<file path="config.mk">
export PLATFORM = ihp-sg13g2
export DESIGN_NAME = major_cycle_sequencer
export DESIGN_NICKNAME = d
export VERILOG_FILES = /design/src/rtl/major_cycle_sequencer_pkg.sv /design/src/rtl/major_cycle_sequencer_phase_timer.sv /design/src/rtl/major_cycle_sequencer.sv
export SDC_FILE = /design/constraint.sdc
export NUM_CORES = 1
export LEC_CHECK = 0
export ABC_AREA = 1
export ABC_CLOCK_PERIOD_IN_PS = 1200
export BUFFER_PORTS_ARGS = -buffer_cell sg13g2_buf_2
export CORE_AREA = 17 17 80 83
export DETAILED_ROUTE_END_ITERATION = 6
export DIE_AREA = 0 0 97 100
export PLACE_DENSITY = 0.72
export SYNTH_ARGS = -nofsm -noshare
export SYNTH_HDL_FRONTEND = slang
export SYNTH_SLANG_ARGS = --single-unit
</file>
<file path="constraint.sdc">
create_clock -name clk -period 1.2 [get_ports clk]
set_input_delay 0 -clock clk [delete_from_list [all_inputs] [get_ports clk]]
set_output_delay 0 -clock clk [all_outputs]
set_load 0.005 [all_outputs]
</file>
<file path="src/rtl/major_cycle_sequencer_pkg.sv">
// ---------------------------------------------------------------------------
// major_cycle_sequencer_pkg
//   Shared definitions for the major-cycle sequencer:
//     - one-hot state encoding for the 12 sequencer states
//     - default phase length and counter width
//     - bit positions of the ck*/stb* phase vector and its decoder
//   Optional feature macro used by the top: SINGLE_STEP_EN.
// ---------------------------------------------------------------------------
package major_cycle_sequencer_pkg;

    localparam int CK_TICKS_DEFAULT = 1;
    localparam int CNT_W_DEFAULT    = 4;
    localparam int NUM_STATES       = 12;
    localparam int NUM_PHASES       = 10;

    // Bit positions inside the packed phase vector (MSB = ckFetch).
    localparam int PH_CK_FETCH  = 9;
    localparam int PH_STB_FETCH = 8;
    localparam int PH_CK_AUTO1  = 7;
    localparam int PH_STB_AUTO1 = 6;
    localparam int PH_CK_AUTO2  = 5;
    localparam int PH_STB_AUTO2 = 4;
    localparam int PH_CK_IND    = 3;
    localparam int PH_STB_IND   = 2;
    localparam int PH_CK_EXEC   = 1;
    localparam int PH_STB_EXEC  = 0;

    typedef enum logic [NUM_STATES-1:0] {
        ST_IDLE   = 12'b0000_0000_0001,
        ST_F_CK   = 12'b0000_0000_0010,
        ST_F_STB  = 12'b0000_0000_0100,
        ST_DECODE = 12'b0000_0000_1000,
        ST_A1_CK  = 12'b0000_0001_0000,
        ST_A1_STB = 12'b0000_0010_0000,
        ST_A2_CK  = 12'b0000_0100_0000,
        ST_A2_STB = 12'b0000_1000_0000,
        ST_I_CK   = 12'b0001_0000_0000,
        ST_I_STB  = 12'b0010_0000_0000,
        ST_E_CK   = 12'b0100_0000_0000,
        ST_E_STB  = 12'b1000_0000_0000
    } state_e;

    // Phase outputs implied by a state; IDLE and DECODE drive no phase.
    function automatic logic [NUM_PHASES-1:0] phase_decode(input state_e s);
        logic [NUM_PHASES-1:0] ph;
        ph = '0;
        case (s)
            ST_F_CK:   ph[PH_CK_FETCH]  = 1'b1;
            ST_F_STB:  ph[PH_STB_FETCH] = 1'b1;
            ST_A1_CK:  ph[PH_CK_AUTO1]  = 1'b1;
            ST_A1_STB: ph[PH_STB_AUTO1] = 1'b1;
            ST_A2_CK:  ph[PH_CK_AUTO2]  = 1'b1;
            ST_A2_STB: ph[PH_STB_AUTO2] = 1'b1;
            ST_I_CK:   ph[PH_CK_IND]    = 1'b1;
            ST_I_STB:  ph[PH_STB_IND]   = 1'b1;
            ST_E_CK:   ph[PH_CK_EXEC]   = 1'b1;
            ST_E_STB:  ph[PH_STB_EXEC]  = 1'b1;
            default:   ph = '0;
        endcase
        return ph;
    endfunction

endpackage

</file>
<file path="src/rtl/major_cycle_sequencer_phase_timer.sv">
// ---------------------------------------------------------------------------
// major_cycle_sequencer_phase_timer
//   Loadable down-counter shared by every X_CK state. The sequencer loads
//   CK_TICKS-1 on the clock that enters a CK state; phase_done is high while
//   the count sits at zero, i.e. on the last clock of the CK state.
// Ports:
//   clk        in   system clock
//   rst_n      in   asynchronous active-low reset (clears the count)
//   load       in   load load_val on the next rising edge
//   load_val   in   value to load (phase length minus one)
//   phase_done out  count is zero
// ---------------------------------------------------------------------------
module major_cycle_sequencer_phase_timer
    import major_cycle_sequencer_pkg::*;
#(
    parameter int CNT_W = CNT_W_DEFAULT
) (
    input  logic             clk,
    input  logic             rst_n,
    input  logic             load,
    input  logic [CNT_W-1:0] load_val,
    output logic             phase_done
);

    logic [CNT_W-1:0] cnt_q;
    logic [CNT_W-1:0] cnt_d;

    always_comb begin
        cnt_d = cnt_q;
        if (load) begin
            cnt_d = load_val;
        end else if (cnt_q != '0) begin
            cnt_d = cnt_q - CNT_W'(1);
        end
    end

    always_ff @(posedge clk or negedge rst_n) begin
        if (!rst_n) begin
            cnt_q <= '0;
        end else begin
            cnt_q <= cnt_d;
        end
    end

    assign phase_done = (cnt_q == '0);

endmodule

</file>
<file path="src/rtl/major_cycle_sequencer.sv">
// ---------------------------------------------------------------------------
// major_cycle_sequencer
//   Produces the per-major-cycle phase signals for the fetch/indirect
//   strobe decoder and the execute decoders. Each instruction walks
//   FETCH -> DECODE -> [AUTO1 -> AUTO2] -> [IND] -> EXEC. Every X_CK phase
//   is held CK_TICKS clocks, every X_STB phase one clock. An interrupt
//   accepted at the end of EXEC raises irqOverride across the following
//   fetch.
//
// Optional feature (macro SINGLE_STEP_EN):
//   Adds input `single`. single=1 at stbExec returns to IDLE regardless of
//   run, and the next start then needs a 0->1 edge on run.
//
// Parameters:
//   CK_TICKS  clocks per ck* phase (1..15)
//   CNT_W     phase counter width (must hold CK_TICKS)
// Ports:
//   clk, rst_n               clock, asynchronous active-low reset
//   run                      level; allows instruction cycles to start
//   halt                     sampled during stbExec, stops the sequencer
//   instIsIND, instIsPPIND   addressing-mode flags, sampled in DECODE
//   irqReq, irqEnable        interrupt request and enable
//   single                   (SINGLE_STEP_EN only) single-step request
//   ck*/stb*                 registered phase outputs, at most one high
//   irqOverride              high over the fetch servicing an interrupt
//   running                  high in every state except IDLE
// ---------------------------------------------------------------------------
module major_cycle_sequencer
    import major_cycle_sequencer_pkg::*;
#(
    parameter int CK_TICKS = CK_TICKS_DEFAULT,
    parameter int CNT_W    = CNT_W_DEFAULT
) (
    input  logic clk,
    input  logic rst_n,
    input  logic run,
    input  logic halt,
    input  logic instIsIND,
    input  logic instIsPPIND,
    input  logic irqReq,
    input  logic irqEnable,
`ifdef SINGLE_STEP_EN
    input  logic single,
`endif
    output logic ckFetch,
    output logic stbFetch,
    output logic ckAuto1,
    output logic stbAuto1,
    output logic ckAuto2,
    output logic stbAuto2,
    output logic ckInd,
    output logic stbInd,
    output logic ckExec,
    output logic stbExec,
    output logic irqOverride,
    output logic running
);

    // The timer counts down to zero, so it is loaded with one less than
    // the phase length.
    localparam logic [CNT_W-1:0] CK_LOAD = CNT_W'(CK_TICKS - 1);

    state_e                state_q;
    state_e                state_d;
    logic                  irq_pending_q;
    logic                  irq_pending_d;
    logic [NUM_PHASES-1:0] phase_q;
    logic [NUM_PHASES-1:0] phase_d;
    logic                  irq_override_q;
    logic                  irq_override_d;
    logic                  running_q;
    logic                  running_d;
    logic                  timer_load;
    logic                  phase_done;
    logic                  start_ok;

    major_cycle_sequencer_phase_timer #(
        .CNT_W (CNT_W)
    ) u_phase_timer (
        .clk        (clk),
        .rst_n      (rst_n),
        .load       (timer_load),
        .load_val   (CK_LOAD),
        .phase_done (phase_done)
    );

`ifdef SINGLE_STEP_EN
    // After a single-step stop the sequencer must see a fresh rising edge
    // on run; a run level held high from the previous step does not count.
    logic run_prev_q;
    logic step_lock_q;
    logic step_lock_d;

    assign start_ok = step_lock_q ? (run & ~run_prev_q) : run;

    always_ff @(posedge clk or negedge rst_n) begin
        if (!rst_n) begin
            run_prev_q  <= 1'b0;
            step_lock_q <= 1'b0;
        end else begin
            run_prev_q  <= run;
            step_lock_q <= step_lock_d;
        end
    end
`else
    assign start_ok = run;
`endif

    always_ff @(posedge clk or negedge rst_n) begin
        if (!rst_n) begin
            state_q       <= ST_IDLE;
            irq_pending_q <= 1'b0;
        end else begin
            state_q       <= state_d;
            irq_pending_q <= irq_pending_d;
        end
    end

    always_comb begin
        state_d       = state_q;
        timer_load    = 1'b0;
        irq_pending_d = irq_pending_q;
`ifdef SINGLE_STEP_EN
        step_lock_d   = step_lock_q;
`endif
        unique case (state_q)
            ST_IDLE: begin
                if (start_ok) begin
                    state_d    = ST_F_CK;
                    timer_load = 1'b1;
`ifdef SINGLE_STEP_EN
                    step_lock_d = 1'b0;
`endif
                end
            end
            ST_F_CK: begin
                if (phase_done) begin
                    state_d = ST_F_STB;
                end
            end
            ST_F_STB: begin
                // The interrupt fetch ends here.
                state_d       = ST_DECODE;
                irq_pending_d = 1'b0;
            end
            ST_DECODE: begin
                timer_load = 1'b1;
                if (instIsPPIND) begin
                    state_d = ST_A1_CK;
                end else if (instIsIND) begin
                    state_d = ST_I_CK;
                end else begin
                    state_d = ST_E_CK;
                end
            end
            ST_A1_CK: begin
                if (phase_done) begin
                    state_d = ST_A1_STB;
                end
            end
            ST_A1_STB: begin
                state_d    = ST_A2_CK;
                timer_load = 1'b1;
            end
            ST_A2_CK: begin
                if (phase_done) begin
                    state_d = ST_A2_STB;
                end
            end
            ST_A2_STB: begin
                state_d    = ST_I_CK;
                timer_load = 1'b1;
            end
            ST_I_CK: begin
                if (phase_done) begin
                    state_d = ST_I_STB;
                end
            end
            ST_I_STB: begin
                state_d    = ST_E_CK;
                timer_load = 1'b1;
            end
            ST_E_CK: begin
                if (phase_done) begin
                    state_d = ST_E_STB;
                end
            end
            ST_E_STB: begin
                // halt beats run; an interrupt is only latched when the
                // sequencer really continues into another fetch.
                if (halt || !run) begin
                    state_d = ST_IDLE;
`ifdef SINGLE_STEP_EN
                end else if (single) begin
                    state_d = ST_IDLE;
`endif
                end else begin
                    state_d       = ST_F_CK;
                    timer_load    = 1'b1;
                    irq_pending_d = irqReq & irqEnable;
                end
`ifdef SINGLE_STEP_EN
                if (single) begin
                    step_lock_d = 1'b1;
                end
`endif
            end
            default: begin
                state_d = ST_IDLE;
            end
        endcase
    end

    // Outputs are decoded from the next state and registered so they line
    // up with the state register itself.
    always_comb begin
        phase_d        = phase_decode(state_d);
        irq_override_d = irq_pending_d && ((state_d == ST_F_CK) || (state_d == ST_F_STB));
        running_d      = (state_d != ST_IDLE);
    end

    always_ff @(posedge clk or negedge rst_n) begin
        if (!rst_n) begin
            phase_q        <= '0;
            irq_override_q <= 1'b0;
            running_q      <= 1'b0;
        end else begin
            phase_q        <= phase_d;
            irq_override_q <= irq_override_d;
            running_q      <= running_d;
        end
    end

    assign ckFetch     = phase_q[PH_CK_FETCH];
    assign stbFetch    = phase_q[PH_STB_FETCH];
    assign ckAuto1     = phase_q[PH_CK_AUTO1];
    assign stbAuto1    = phase_q[PH_STB_AUTO1];
    assign ckAuto2     = phase_q[PH_CK_AUTO2];
    assign stbAuto2    = phase_q[PH_STB_AUTO2];
    assign ckInd       = phase_q[PH_CK_IND];
    assign stbInd      = phase_q[PH_STB_IND];
    assign ckExec      = phase_q[PH_CK_EXEC];
    assign stbExec     = phase_q[PH_STB_EXEC];
    assign irqOverride = irq_override_q;
    assign running     = running_q;

endmodule

</file>
==> impl_metrics.json <==
{
  "outcome": "completed",
  "rr_startpoint": "state_q[7]",
  "first_global_vias": 947,
  "max_stage_delay_ps": 220,
  "crit_family": "simple AND/OR/NAND/NOR gates",
  "synthTopCellsByArea": "dfrbpq_1 (50%), nor2_1 (7.9%), inv_1 (5.6%)",
  "post_drt_wl_per_cell_um": 19.2,
  "finalSetupTns_ps": 0,
  "ctsResizeCount": 0,
  "power_frac_seq_pct": 58.0,
  "period_share_pct": 89.4,
  "yosysWarnings": 1,
  "clock_path_buffers": 2,
  "vdd_drop_max_v": 0.00636,
  "comb_power_share_pct": 29.1,
  "ys_ff_latch": 19,
  "clockPowerShare_pct": 12.9,
  "fmax_mhz": 932,
  "critPathSlowestCell": "dfrbpq_1",
  "fanout_violations": 0,
  "max-cap-violations": 0,
  "worstPathMaxFanout": 4,
  "clock-root-buffer": "buf_2",
  "start_util_pct": 48.9,
  "syn-cell-area_sq_mm": 0.00185,
  "rsz0062_at_grt": "no",
  "numClockSinks": 19,
  "slew_headroom_pct": 90.9,
  "cp-start-kind": "register",
  "synth_area_per_cell_sq_um": 14.2,
  "clock_latency_ps": 200,
  "reg2reg_to": "phase_q[9]",
  "drive_gt1_share_pct": 24.7,
  "leakage_nw": 109,
  "finalWeightedCongestion": 0.474,
  "syn_nets": 138,
  "required_ps": 1280,
  "finalSetupViolations": 0,
  "die_h_um": 100,
  "switchingPower_uw": 464,
  "tightestPinTransition_ps": 229,
  "wl_um": 3190,
  "wl_metal3_um": 1550,
  "placementRows": 16,
  "fin_crit_ps": 1070,
  "p_int_mw": 1.27,
  "path_common_cell": "nor2_1",
  "cts_tree": "done",
  "min_to": "state_q[8]",
  "numCtsBuffers": 5,
  "num_vias": 902,
  "htreeDepth": 2,
  "synth_ff_type": "dfrbpq_1",
  "synth_most_common_cell": "nor2_1",
  "clk_pin_slew_worst_paths_ps": 60,
  "grt.total_usage_pct": 5.30,
  "dieWidth_um": 97,
  "firstDrtPassIters": 3,
  "synth_common_cells": "nor2_1 (20), dfrbpq_1 (19), inv_1 (19)",
  "syn2layout_area_growth_pct": 17.9,
  "layout.nets": 175,
  "viasPerCell": 5.43,
  "whs_path_depth": 3,
  "r2r_cells": 8,
  "hold_class": "input pin to register",
  "r2r_slack_ps": 130,
  "path_buf_inv": 1,
  "worst_slack_ps": 128,
  "powerDensity_mw_per_mm2": 796,
  "overflow": 0,
  "synthCells": 130,
  "wl_metal4_um": 57,
  "yosysSeqAreaShare_pct": 50.4,
  "port_buffers": 19,
  "fin_worst_skew_ps": 5.51,
  "yosys.area.top_type_share_pct": 50.4,
  "drt_iter0_markers": 52,
  "dp.final_hpwl_um": 2530,
  "taps": 0,
  "arrival_ps": 1150,
  "yosysTopAreaCell": "dfrbpq_1",
  "dieArea_sq_mm": 0.00970,
  "io_pins": 20,
  "n_antenna_cell": 0,
  "grt_max_degree": 9,
  "drcViolationCount": 0,
  "fp.coreArea_sq_mm": 0.00377,
  "synth_cell_type_count": 18,
  "grt_pass1_wl_um": 5440,
  "crit_path_cell_trace": "nor2_2, nand2_2, nor3_2, nand3_1, o21ai_1, buf_2, nor2_1, nor2_1",
  "wl_metal2_um": 1580,
  "end_kind": "register",
  "finalHoldViolCount": 0,
  "drt.antenna.violating_nets": 0,
  "hp-start": "instIsIND",
  "crit_type": "register to register",
  "report.final.slew_viol_count": 0,
  "sw_frac_of_total_pct": 26.8,
  "antenna_found_initial": 0,
  "dp_slack_ps": 51.8
}
## sequential cells by signal, indices dropped and copies added, names as in the netlist
name and flops:
running 1, irqOverride 1, u_phase_timer.cnt_q 4, state_q 11, irq_pending_q 1, phase_q 1
## stage by stage
| stage | hold slack (ps) | instance area (sq um) | instances | util (%) | power [mW] |
|---|---|---|---|---|---|
| final | 14.3 | 2180 | 166 | 57.7 | 1.73 |
| after global routing | 2.05 | 2180 | 166 | 57.7 | 1.84 |
| after CTS | 2.74 | 2120 | 160 | 56.1 | 1.73 |
| after detailed placement | 187 | 2050 | 153 | 54.3 | 1.51 |
| after global placement | 194 | 2050 | 153 | 54.3 | 1.49 |
| after floorplan | 97.0 | 1850 | 130 | - | 1.36 |
## worst register-to-register path, delay by kind of cell, from the launching register on
kind / cells / stage delay, ps
AOI/OAI and AO/OA: 1 / 80
buffers and inverters: 1 / 110
DFF: 1 / 220
and+or+nand+nor: 6 / 550
## per-layer routing
layer | share of wire (%) | vias up | track usage (%)
Metal1 | - | 495 | -
Metal4 | 1.8 | 0 | 0
Metal5 | 0 | - | 0
Metal2 | 50 | 398 | 12.8
Metal3 | 49 | 9 | 8.93
## power by group through the flow
stage          registers (mW)  clock network, mW  logic, mW
2_1_floorplan            1.02                  0      0.345
3_5_place_dp             1.02                  0      0.485
6_report                 1.01              0.223      0.505
5_1_grt                  1.01              0.261      0.574
4_1_cts                  1.00              0.232      0.492
3_3_place_gp             1.02                  0      0.476
## repair_timing
action	in CTS	in global routing
endpoints found under the setup margin	0	8
hold buffers	1	1
endpoints found under the hold margin	1	4
setup buffers	0	5
## cell type report
| cell class | instances | area, sq um |
|---|---|---|
| Sequential cell | 19 | 931 |
| Clock inverter | 1 | 5.44 |
| Inverter | 21 | 118 |
| Clock buffer | 5 | 45.4 |
| Timing Repair Buffer | 30 | 279 |
| Multi-Input combinational cell | 90 | 798 |
| Fill cell | 215 | 1600 |
## cells by family (layout without fill, tap and decap cells)
family	count (synthesis)	in the layout	synth area share [%]
buffers and inverters	21	57	6.39
AND/OR/NAND/NOR	80	80	38.0
AO/OA/AOI/OAI	9	9	4.42
flip-flops	19	19	50.4
XOR/XNOR	1	1	0.786
## how the worst max path moves through the flow
stage,startpoint,endpoint,slack (ps),depth (start not counted)
after CTS,state_q[7],phase_q[9],20,7
after global routing,state_q[9],u_phase_timer.cnt_q[1],4,9
final,state_q[7],phase_q[9],130,8
after floorplan,state_q[7],irqOverride,220,7
after detailed placement,state_q[7],phase_q[9],50,7
after global placement,state_q[7],phase_q[9],70,7
## layout by cell type (no fill, tap or decap)
master / count
nor2_1: 20
and2_1: 2
buf_4: 1
nor2_2: 7
nand2_1: 14
xnor2_1: 1
nand3_1: 9
nor3_1: 8
nand4_1: 4
buf_1: 7
nand2b_1: 7
inv_2: 2
buf_2: 25
a21oi_1: 4
dfrbpq_1: 19
dlygate4sd3_1: 2
nor3_2: 1
o21ai_1: 5
nor2b_1: 3
inv_1: 20
nor2b_2: 1
nand2_2: 4
Power figures use the tool's default switching activity.
